$ cat src/rtl/bit_serializer.sv
// Parallel-to-serial front end: accepts DATA_W-bit words over valid/ready and shifts them
// out one registered bit per clock, with optional idle gap bits between words.
module bit_serializer #(
  parameter int unsigned DATA_W     = 8,
  parameter bit          MSB_FIRST  = 1'b1,
  parameter int unsigned GAP_CYCLES = 0,
  parameter logic        IDLE_BIT   = 1'b0
) (
  input  logic              clk,
  input  logic              rst,
  input  logic [DATA_W-1:0] in_data,
  input  logic              in_valid,
  output logic              in_ready,
  output logic              din_bit,
  output logic              bit_valid,
  output logic              frame_start,
  output logic              frame_done,
  output logic              busy
);

  localparam int unsigned     CntW        = (DATA_W > 1) ? $clog2(DATA_W) : 1;
  localparam logic [CntW-1:0] LastCnt     = CntW'(DATA_W - 1);
  localparam logic [7:0]      GapLoad     = (GAP_CYCLES > 0) ? 8'(GAP_CYCLES - 1) : 8'd0;
  localparam bit              BackToBack  = (GAP_CYCLES == 0);

  typedef enum logic [1:0] {StIdle, StShift, StGap} state_e;

  state_e            state_q;
  logic [DATA_W-1:0] shift_q;
  logic [CntW-1:0]   bit_cnt_q;
  logic [7:0]        gap_cnt_q;

  logic              load_bit;
  logic [DATA_W-1:0] load_rest;
  logic              next_bit;
  logic [DATA_W-1:0] next_rest;
  logic              last_bit;
  logic              accept;

  // shift_q holds only the bits not yet presented on din_bit.
  always_comb begin
    if (MSB_FIRST) begin
      load_bit  = in_data[DATA_W-1];
      load_rest = in_data << 1;
      next_bit  = shift_q[DATA_W-1];
      next_rest = shift_q << 1;
    end else begin
      load_bit  = in_data[0];
      load_rest = in_data >> 1;
      next_bit  = shift_q[0];
      next_rest = shift_q >> 1;
    end
  end

  assign last_bit = (state_q == StShift) && (bit_cnt_q == LastCnt);
  assign in_ready = rst && ((state_q == StIdle) || (last_bit && BackToBack));
  assign accept   = in_valid && in_ready;
  assign busy     = (state_q != StIdle);

  always_ff @(posedge clk or negedge rst) begin
    if (!rst) begin
      state_q     <= StIdle;
      shift_q     <= '0;
      bit_cnt_q   <= '0;
      gap_cnt_q   <= '0;
      din_bit     <= IDLE_BIT;
      bit_valid   <= 1'b0;
      frame_start <= 1'b0;
      frame_done  <= 1'b0;
    end else begin
      frame_start <= 1'b0;
      frame_done  <= 1'b0;
      // accept can only be true in IDLE or on a back-to-back last bit.
      if (accept) begin
        state_q     <= StShift;
        din_bit     <= load_bit;
        shift_q     <= load_rest;
        bit_cnt_q   <= '0;
        bit_valid   <= 1'b1;
        frame_start <= 1'b1;
      end else begin
        case (state_q)
          StIdle: begin
            din_bit   <= IDLE_BIT;
            bit_valid <= 1'b0;
          end
          StShift: begin
            if (!last_bit) begin
              din_bit    <= next_bit;
              shift_q    <= next_rest;
              bit_cnt_q  <= bit_cnt_q + 1'b1;
              frame_done <= (bit_cnt_q == LastCnt - 1'b1);
            end else if (!BackToBack) begin
              state_q   <= StGap;
              gap_cnt_q <= GapLoad;
              din_bit   <= IDLE_BIT;
              bit_valid <= 1'b0;
            end else begin
              state_q   <= StIdle;
              din_bit   <= IDLE_BIT;
              bit_valid <= 1'b0;
            end
          end
          StGap: begin
            if (gap_cnt_q == 8'd0) begin
              state_q <= StIdle;
            end else begin
              gap_cnt_q <= gap_cnt_q - 8'd1;
            end
          end
          default: begin
            state_q   <= StIdle;
            din_bit   <= IDLE_BIT;
            bit_valid <= 1'b0;
          end
        endcase
      end
    end
  end

endmodule
$ cat config.mk
export PLATFORM = ihp-sg13g2
export DESIGN_NAME = bit_serializer
export DESIGN_NICKNAME = d
export VERILOG_FILES = /design/src/rtl/bit_serializer.sv
export SDC_FILE = /design/constraint.sdc
export NUM_CORES = 1
export LEC_CHECK = 0
export BUFFER_PORTS_ARGS = -buffer_cell sg13g2_buf_2
export CORE_AREA = 20 20 83 86
export CTS_BUF_LIST = sg13g2_buf_4
export CTS_CLUSTER_SIZE = 8
export DETAILED_ROUTE_END_ITERATION = 12
export DIE_AREA = 0 0 103 106
export GPL_TIMING_DRIVEN = 0
export PLACE_DENSITY = 0.51
export SLEW_MARGIN = 20
export SYNTH_ARGS = -nofsm -noshare
export SYNTH_HDL_FRONTEND = slang
export SYNTH_SLANG_ARGS = --single-unit
$ cat constraint.sdc
create_clock -name clk -period 0.91 [get_ports clk]
set_clock_uncertainty 0.2 [all_clocks]
set_input_delay 0.091 -clock clk [delete_from_list [all_inputs] [get_ports clk]]
set_output_delay 0.091 -clock clk [all_outputs]
set_load 0.01 [all_outputs]
$ cat ihp-sg13g2_excerpts/config.mk
# Some lines of ihp-sg13g2/config.mk
# A value set with ?= is a default, which the design's own settings replace.
export DONT_USE_CELLS += \
sg13g2_lgcp_1 \
sg13g2_sighold \
sg13g2_slgcp_1 \
sg13g2_dfrbp_2
export IO_PLACER_V ?= Metal2
export IO_PLACER_H ?= Metal3
export CORE_MARGIN ?= 17.5
export PLACE_DENSITY ?= 0.65
export MIN_ROUTING_LAYER    ?= Metal2
export MAX_ROUTING_LAYER    ?= Metal5
$ cat ihp-sg13g2_excerpts/tech.lef
# Some lines of ihp-sg13g2/lef/sg13g2_tech.lef
LAYER Metal1
  TYPE ROUTING ;
  DIRECTION HORIZONTAL ;
  PITCH 0.42 ;
  WIDTH 0.16 ;
END Metal1
LAYER Metal2
  TYPE ROUTING ;
  DIRECTION VERTICAL ;
  PITCH 0.48 ;
  WIDTH 0.20 ;
END Metal2
LAYER Metal3
  TYPE ROUTING ;
  DIRECTION HORIZONTAL ;
  PITCH 0.42 ;
  WIDTH 0.20 ;
END Metal3
LAYER Metal4
  TYPE ROUTING ;
  DIRECTION VERTICAL ;
  PITCH 0.48 ;
  WIDTH 0.20 ;
END Metal4
LAYER Metal5
  TYPE ROUTING ;
  DIRECTION HORIZONTAL ;
  PITCH 0.42 ;
  WIDTH 0.20 ;
END Metal5
# Some lines of ihp-sg13g2/lef/sg13g2_stdcell.lef
SITE CoreSite
  CLASS CORE ;
  SIZE 0.48 BY 3.78 ;
END CoreSite
$ cat ihp-sg13g2_excerpts/setRC.tcl
# Some lines of ihp-sg13g2/setRC.tcl
# Resistance in kohm and capacitance in pF, per um of wire. Final timing uses extracted values instead.
set_layer_rc -layer Metal2 -resistance 2.53519E-03 -capacitance 1.69121E-04
set_layer_rc -layer Metal3 -resistance 1.54329E-03 -capacitance 1.82832E-04
set_layer_rc -layer Metal4 -resistance 6.31424E-04 -capacitance 1.66454E-04
set_layer_rc -layer Metal5 -resistance 6.84051E-04 -capacitance 8.57431E-05
set_wire_rc -signal -resistance 2.07259E-03 -capacitance 1.73072E-04
set_wire_rc -clock -resistance 2.48603E-03 -capacitance 1.44812E-04
$ cat ihp-sg13g2_excerpts/cells.lib
/* Excerpt of the cell library that the flow read, with its values unchanged. Cells: for some kinds
   of gate, the type with the most total area after synthesis (run 1). It also covers part of the
   worst setup path after synthesis (run 1). Delay tables are given for some arcs of that path, cut
   to the rows and columns near its slews and loads. Of an arc's conditions, only those that set its
   delay on the path are kept. Everything else is left out. */
/* ihp-sg13g2/lib/sg13g2_stdcell_typ_1p20V_25C.lib */
library (sg13g2_stdcell_typ_1p20V_25C) {
  delay_model : table_lookup;
  capacitive_load_unit (1,pf);
  leakage_power_unit : "1pW";
  time_unit : "1ns";
  voltage_unit : "1V";
  nom_temperature : 25;
  nom_voltage : 1.2;
  operating_conditions (sg13g2_stdcell_typ_1p20V_25C) {
    process : 1;
    temperature : 25;
    voltage : 1.2;
  }
  lu_table_template (TIMING_DELAY_7x7ds1) {
    variable_1 : input_net_transition;
    variable_2 : total_output_net_capacitance;
  }
  cell (sg13g2_buf_8) {
    area : 23.5872;
    pin (X) {
      direction : "output";
      function : "A";
      max_capacitance : 2.4;
      timing () {
        related_pin : "A";
        timing_sense : positive_unate;
        timing_type : combinational;
        cell_rise (TIMING_DELAY_7x7ds1) {
          index_1 ("0.0186, 0.0966");
          index_2 ("0.001, 0.1872");
          values ( \
            "0.0558704, 0.128711", \
            "0.0936785, 0.167695" \
          );
        }
      }
    }
    pin (A) {
      direction : "input";
      capacitance : 0.00856578;
    }
  }
  cell (sg13g2_dfrbpq_1) {
    area : 48.9888;
    cell_leakage_power : 510.516;
    pin (Q) {
      direction : "output";
      function : "IQ";
      max_capacitance : 0.3;
      timing () {
        related_pin : "CLK";
        timing_sense : non_unate;
        timing_type : rising_edge;
        cell_rise (TIMING_DELAY_7x7ds1) {
          index_1 ("0.0186, 0.0966");
          index_2 ("0.001, 0.0234");
          values ( \
            "0.156312, 0.221556", \
            "0.193883, 0.259702" \
          );
        }
      }
    }
    pin (CLK) {
      direction : "input";
      capacitance : 0.00276968;
    }
    pin (D) {
      direction : "input";
      capacitance : 0.00141962;
    }
    pin (RESET_B) {
      direction : "input";
      capacitance : 0.00508666;
    }
    ff (IQ,IQN) {
      clear : "RESET_B'";
      clocked_on : "CLK";
      next_state : "D";
    }
  }
  cell (sg13g2_mux2_1) {
    area : 18.144;
    cell_leakage_power : 246.339;
    pin (X) {
      direction : "output";
      function : "(!S*A0)+(S*A1)";
      max_capacitance : 0.3;
      timing () {
        related_pin : "S";
        timing_sense : negative_unate;
        timing_type : combinational;
        when : "(A0 * !A1)";
        cell_fall (TIMING_DELAY_7x7ds1) {
          index_1 ("0.0186, 0.0966, 0.174");
          index_2 ("0.001, 0.0234");
          values ( \
            "0.138607, 0.204684", \
            "0.171992, 0.237997", \
            "0.193266, 0.259153" \
          );
        }
      }
    }
    pin (A0) {
      direction : "input";
      capacitance : 0.00278055;
    }
    pin (A1) {
      direction : "input";
      capacitance : 0.00288461;
    }
    pin (S) {
      direction : "input";
      capacitance : 0.00505031;
    }
  }
  cell (sg13g2_nand2_1) {
    area : 7.2576;
    cell_leakage_power : 81.2456;
    pin (Y) {
      direction : "output";
      function : "!(A*B)";
      max_capacitance : 0.3;
    }
    pin (A) {
      direction : "input";
      capacitance : 0.00288593;
    }
    pin (B) {
      direction : "input";
      capacitance : 0.00297812;
    }
  }
  cell (sg13g2_nand2_2) {
    area : 10.8864;
    pin (Y) {
      direction : "output";
      function : "!(A*B)";
      max_capacitance : 0.6;
      timing () {
        related_pin : "B";
        timing_sense : negative_unate;
        timing_type : combinational;
        cell_rise (TIMING_DELAY_7x7ds1) {
          index_1 ("0.0966, 0.174");
          index_2 ("0.001, 0.0468");
          values ( \
            "0.0487727, 0.133504", \
            "0.0611994, 0.168046" \
          );
        }
      }
    }
    pin (A) {
      direction : "input";
      capacitance : 0.00559162;
    }
    pin (B) {
      direction : "input";
      capacitance : 0.00571313;
    }
  }
  cell (sg13g2_nand3_1) {
    area : 9.072;
    pin (Y) {
      direction : "output";
      function : "!(A*B*C)";
      max_capacitance : 0.3;
      timing () {
        related_pin : "B";
        timing_sense : negative_unate;
        timing_type : combinational;
        cell_fall (TIMING_DELAY_7x7ds1) {
          index_1 ("0.0186, 0.0966");
          index_2 ("0.001, 0.0234");
          values ( \
            "0.0533148, 0.188643", \
            "0.0793009, 0.223065" \
          );
        }
      }
    }
    pin (A) {
      direction : "input";
      capacitance : 0.00287977;
    }
    pin (B) {
      direction : "input";
      capacitance : 0.00300949;
    }
    pin (C) {
      direction : "input";
      capacitance : 0.00297917;
    }
  }
}
======== The excerpt's cells in the synthesized netlist (run 1) ========
cells by type
  cell type                     count  area of all instances (um^2)
  dfrbpq_1                      15     734.8
  mux2_1                        15     272.2
  nand2_1                       7      50.8
  buf_8                         1      23.6
  nand2_2                       2      21.8
  nand3_1                       1      9.1
  types not in the excerpt (8)  14     141.5
  total                         55     1253.7

======== Cell delays on the worst setup path before layout (run 1) ========
Ideal clock, no wire load.
launch
  kind .................................... register to register
  clock arrival at the launching flip-flop .. 0.0000 ns
arc by arc
  cell type  pins      edge in and out  input transition (ns)  load (pF)  cell delay (ns)  arrival at the output (ns)
  dfrbpq_1   CLK -> Q  rise -> rise     0.0000                 0.0195     0.2011           0.2011
  nand3_1    B -> Y    rise -> fall     0.0881                 0.0115     0.1436           0.3447
  nand2_2    B -> Y    fall -> rise     0.1243                 0.0087     0.0688           0.4135
  buf_8      A -> X    rise -> rise     0.0502                 0.0463     0.0890           0.5025
  mux2_1     S -> X    rise -> fall     0.0375                 0.0014     0.1480           0.6505
at the end point
  arrival ................................. 0.6505 ns
  required time ........................... 0.5882 ns
  path slack .............................. -0.0623 ns

==> out/metrics.cfg, run 1 <==
[timing]
layout_setup_ws_ps = -215
timing.fmax_ghz = 0.889
fin_crit_ps = 1130
setup-violations-final = 10
worstMarginPinSlew_ps = 215
final_max_slew_viol_count = 0
relSlewSlack_pct = 91.4
finalCritPeriodShare_pct = 124
drv_fanout = 0
whs_ps = -78.3
final_hold_viol_count = 2
rsz0062_at_grt = true

[logic_synthesis]
synthTopCellsByCount = dfrbpq_1 (15), mux2_1 (15), nand2_1 (7), and2_1 (3), o21ai_1 (3)
synthCells = 55
synthFlopType = dfrbpq_1
ys_ff_latch = 15
yosysWarnings = 1
syn_area_per_cell_um2 = 22.8
synth-seq-area-share_pct = 58.6
ys_types = 14
yosysTopAreaCellShare_pct = 58.6
syn_area_um2 = 1250
ys_top_cells_by_area = dfrbpq_1 (59%), mux2_1 (22%), nand2_1 (4.1%), xor2_1 (2.3%), and2_1 (2.2%)
synthesis.nets = 66
yosysTopAreaCell = dfrbpq_1

[route]
drt_wl_total_mm = 2.37
routed-wl-metal3_mm = 1.07
vias_per_cell = 5.39
wl_per_cell_um = 23.9
drt_iter0_drc = 18
wl_metal2_mm = 1.30
drt_first_pass_iters = 4
antenna_left = 0
route.detailed.drc = 0
wl_metal4_um = 2
num_vias = 534

[placement]
place.gp.congestion = 0.464
placed_cells = 75
dp_hpwl_mm = 1.62
numPortBuffers = 16

[clock_network]
clkTransAtPathRegs_ps = 40
clockBufferDepth = 2
insertion_delay_ps = 180
ctsHoldBuffers = 10
cts_tree = built
cts.sinks = 15
cts_buffers = 5
root_buffer = buf_4
cts-htree-levels = 2

[worst_setup_path]
start_kind = flip-flop
cp.required_ps = 620
cpPeakStageDelay_ps = 190
cp_cell_sequence = nand3_1 -> nand2_2 -> buf_16 -> and2_1 -> buf_2
slowest_stage = dfrbpq_2
crit_type = reg2out
cp-end-kind = output pin
arrival_ps = 830
path_max_fanout = 2

[finish]
fillers = 225
synthToLayoutAreaGrowth_pct = 43.1
utilization_pct = 47.5
fin_cells = 99
layout-drive-gt1-share_pct = 33.3
antenna_cells = 0
nets = 109

[pwr]
ir_drop_uv = 6950
power_density_nw_per_um2 = 1540
power_leakage_uw = 0.137
finalPower_uw = 2760

[floorplan]
die_w_um = 103
initial_utilization_pct = 33.2
die_h_um = 106
ios = 17
fp-row-count = 16
die_area_um2 = 10900
nWellTaps = 0
coreArea_um2 = 3770

[global_routing]
use_metal4_pct = 0
use_metal2_pct = 8.78
grt_pass1_wl_mm = 3.94
grt_pass1_vias = 614
gr-usage-metal3_pct = 5.63
grt_overflow = 0
grt_busiest_layer = Metal2
grt_max_degree = 9
antenna_found_initial = 0
track_usage_pct = 3.49

[run]
maxCapViolCount = 0

[outcome]
outcome = complete, but fails checks
violations = negative hold slack, negative setup slack

[min_path]
hold_class = in2reg

==> through the flow <==
stage,setup WS (ps),instance area [um^2],TNS [ps]
after detailed placement,-581,1430,-5520
after floorplan,-35.3,1260,-282
after global routing,-313,1790,-2610
after CTS,-220,1830,-2100
after global placement,-306,1400,-2460
final,-215,1790,-1740
==> worst max-delay path: cells and delay by family (launching register included) <==
kind,cells,cell delay (ps)
simple gates,3,290
flops,1,190
buf+inv,2,170
==> layout make-up <==
type / count / area (um^2) / area share [%]
Buffer: 1 / 14.5 / 0.809
Clock buffer: 5 / 72.6 / 4.04
Clock inverter: 3 / 16.3 / 0.910
Inverter: 1 / 5.44 / 0.303
Multi-Input combinational cell: 37 / 479 / 26.7
Sequential cell: 15 / 742 / 41.4
Timing Repair Buffer: 37 / 464 / 25.9
==> flip-flops by register name (all words and copies together), names as in the netlist <==
name         count
shift_q          7
frame_done       1
frame_start      1
bit_cnt_q        3
din_bit          1
bit_valid        1
state_q          1
==> placed cells by master, fill, tap and decap left out <==
| cell | n |
|---|---|
| dfrbpq_2 | 4 |
| nand3_1 | 1 |
| nand2_2 | 3 |
| mux2_1 | 15 |
| buf_8 | 2 |
| dlygate4sd3_1 | 9 |
| xor2_1 | 2 |
| buf_1 | 7 |
| a22oi_1 | 1 |
| dlygate4sd2_1 | 1 |
| a21oi_1 | 2 |
| buf_16 | 1 |
| nand2_1 | 6 |
| buf_4 | 7 |
| nor3_1 | 1 |
| inv_1 | 4 |
| and2_1 | 3 |
| dfrbpq_1 | 11 |
| o21ai_1 | 3 |
| buf_2 | 16 |
==> report_power, final <==
part | internal, uW | switching (uW)
sequential | 1300 | 93.3
combinational | 625 | 360
clock | 211 | 168
==> metal layers <==
layer / part of all wire (%) / vias to the layer above
Metal1: - / 289
Metal2: 55 / 243
Metal3: 45 / 2
Metal4: 0.085 / 0
Metal5: 0 / -
==> final timing paths <==
kind,depth (start not counted),from,end,slack [ps]
worst max-delay path,5,bit_cnt_q[2]$_DFFE_PN0P_,in_ready,-220
worst min-delay path,3,in_valid,frame_start$_DFF_PN0_,-80
worst max register to register,6,bit_cnt_q[2]$_DFFE_PN0P_,shift_q[6]$_DFFE_PN0P_,-220
worst min register to register,2,shift_q[1]$_DFFE_PN0P_,shift_q[1]$_DFFE_PN0P_,90
max in group asynchronous,2,rst,shift_q[6]$_DFFE_PN0P_,170
min in group asynchronous,2,rst,state_q[0]$_DFFE_PN0P_,140
==> repair_timing <==
item                                   CTS  global route
gates cloned                             0             0
setup buffers                           14             2
gates resized for setup                 12             5
pin swaps                                2             2
setup endpoints to repair               12            21
endpoints found under the hold margin   12             2
==> cells by family (layout without fill, tap and decap cells) <==
kind of cell    count (synthesis)  after routing  share of synthesized area [%]
mux                            15             15                           21.7
flops                          15             15                           58.6
simple gates                   14             14                           9.41
compound gates                  6              6                           4.48
buf+inv                         3             47                           3.47
xor+xnor                        2              2                           2.32
Note: power is estimated with default switching activity, not from simulation.
==> inputs of run 2 (changes only) <==
clock period = 1 ns   (was 0.91 ns; I/O delays follow)
==> run 2 against run 1 <==
Effect of this change:
- via count decreased by 1.3%
- combinational power decreased by 16%
- the flow finishes with violations (negative setup slack)
- core utilization shrank 1.1 points
- hold slack improved by 83 ps
- critical path type unchanged
- first-iteration DRC count grew 17%
- clock power is 14% lower
- highest routed layer is now Metal3
- routed wire length is 4.3% higher
- sequential power down 9%
- register-to-register slack improved by 140 ps
==> out/metrics.cfg, run 2 (same netlist as run 1, synthesis figures left out) <==
[outcome]
outcome = complete, but fails checks
violations = negative setup slack

[floorplan]
die_area_um2 = 10900  ; unchanged
fp-row-count = 16  ; unchanged
coreArea_um2 = 3770  ; unchanged
die_h_um = 106  ; unchanged
initial_utilization_pct = 33.2  ; unchanged
nWellTaps = 0  ; unchanged
ios = 17  ; unchanged
die_w_um = 103  ; unchanged

[min_path]
hold_class = in2reg
hold_path_end = shift_q[3]$_DFFE_PN0P_
min_from = in_data[2]
holdPathStages = 3  ; unchanged

[run]
maxCapViolCount = 0  ; unchanged

[finish]
layout_commonest_cell = buf_2
top_register = shift_q
final_cell_mix = buf_2 (16), mux2_1 (15), dfrbpq_1 (11)
reg.largest.list = shift_q (7), bit_cnt_q (3)
largest_reg_flops = 7  ; unchanged
antenna_cells = 0  ; unchanged
synthToLayoutAreaGrowth_pct = 39.8
layout-drive-gt1-share_pct = 33.3  ; unchanged
nets = 108  ; -0.92%
fillers = 225  ; unchanged
fin_area_um2 = 1750  ; -2.3%

[route]
antenna_left = 0  ; unchanged
vias_per_cell = 5.49  ; +1.8%
num_vias = 527  ; -1.3%
wl_per_cell_um = 25.7  ; +7.5%
drt_wl_total_mm = 2.47  ; +4.3%
route.detailed.drc = 0  ; unchanged
drt_first_pass_iters = 3  ; -1
drt_iter0_drc = 21  ; +3

[global_routing]
antenna_found_initial = 0  ; unchanged
grt_busiest_layer = Metal2
use_metal2_pct = 9.70  ; +0.92 points
grt_pass1_wl_mm = 4.13  ; +4.9%
gr-usage-metal3_pct = 5.76  ; +0.13 points
use_metal4_pct = 0  ; unchanged
track_usage_pct = 3.72  ; +0.23 points
grt_pass1_vias = 634  ; +3.3%
grt_overflow = 0  ; unchanged
grt_max_degree = 9  ; unchanged

[timing]
fin_crit_ps = 1090
drv_fanout = 0  ; unchanged
finalCritPeriodShare_pct = 109
final_hold_viol_count = 0  ; -2
rsz0062_at_grt = true
finalSetupTns_ps = -542  ; +1200 ps
final_max_slew_viol_count = 0  ; unchanged
layout_setup_ws_ps = -88.5  ; +127 ps
timing.fmax_ghz = 0.919
whs_ps = 4.72  ; +83.0 ps
worstMarginPinSlew_ps = 217  ; +1.88 ps
relSlewSlack_pct = 91.4  ; about the same
setup-violations-final = 8  ; -2

[worst_setup_path]
worstReg2RegEnd = shift_q[7]$_DFFE_PN0P_
cp-end-kind = output pin
rr_startpoint = bit_cnt_q[2]$_DFFE_PN0P_
arrival_ps = 790  ; -40 ps
path_max_fanout = 2  ; unchanged
start_kind = flip-flop
crit_type = reg2out
cp.required_ps = 700  ; +80 ps
r2r_setup_slack_ps = -80  ; +140 ps
r2r_cells = 6  ; unchanged

[placement]
place_area_um2 = 1440  ; +0.13%
numPortBuffers = 16  ; unchanged
dp_hpwl_mm = 1.67  ; +3.1%
place.gp.congestion = 0.481  ; +3.6%

[clock_network]
cts_buffers = 5  ; unchanged
cts-htree-levels = 2  ; unchanged
clockBufferDepth = 2  ; unchanged
root_buffer = buf_4
cts.sinks = 15  ; unchanged
insertion_delay_ps = 180  ; about the same
cts_tree = built
clkTransAtPathRegs_ps = 40  ; about the same

[pwr]
power_leakage_uw = 0.140  ; +2.1%
ir_drop_uv = 12800  ; +84%
power_density_nw_per_um2 = 1390  ; -9.8%

[run 2: final cells by class]
cell class                      instances  area (um^2)  area share [%]
Buffer                                  1         14.5           0.828
Clock buffer                            5         72.6            4.14
Inverter                                1         5.44           0.311
Timing Repair Buffer                   36          437            24.9
Multi-Input combinational cell         37          475            27.1
Sequential cell                        15          742            42.3
Clock inverter                          1         5.44           0.311
[run 2: how the worst max path moves through the flow]
stage                             start                     end  slack, ps
6_report       bit_cnt_q[2]$_DFFE_PN0P_                in_ready        -90
3_3_place_gp                        rst  shift_q[2]$_DFFE_PN0P_       -220
2_1_floorplan  bit_cnt_q[0]$_DFFE_PN0P_   bit_valid$_DFFE_PN0P_         30
3_5_place_dp                        rst  shift_q[3]$_DFFE_PN0P_       -600
5_1_grt        bit_cnt_q[2]$_DFFE_PN0P_                in_ready       -190
4_1_cts        bit_cnt_q[1]$_DFFE_PN0P_                in_ready       -100
[run 2: timing repair]
action                                 CTS  global route
hold buffers                             9             1
endpoints found under the hold margin   10             2
pin swaps                                2             1
setup endpoints to repair               13            11
resized for setup                       15             3
cloned                                   0             0
setup buffers                           10             2
[run 2: per-stage QoR]
step           total power [uW]  util, %  std cells  setup slack, ps
2_1_floorplan              1770        -         55             27.7
3_3_place_gp               1940     37.1         71             -217
3_5_place_dp               1970     38.0         76             -599
4_1_cts                    2450     46.4         96             -101
5_1_grt                    2590     46.4         96             -192
6_report                   2430     46.4         96            -88.5
[run 2: critical path, cell delays in order (launching register included)]
cell and delay, ps:
dfrbpq_2 190, nand3_1 120, nand2_2 70, buf_8 80, and2_1 80, buf_2 80
[run 2: metal layers]
layer | routed length, um | share of wire, % | vias up
Metal5 | 0 | 0 | -
Metal4 | 0 | 0 | 0
Metal3 | 1060 | 43 | 0
Metal2 | 1400 | 57 | 241
Metal1 | - | - | 286
[run 2: where the power goes]
group | total, uW | switching (uW) | internal, uW
Sequential | 1270 | 90.3 | 1180
Clock | 326 | 140 | 186
Combinational | 828 | 309 | 519
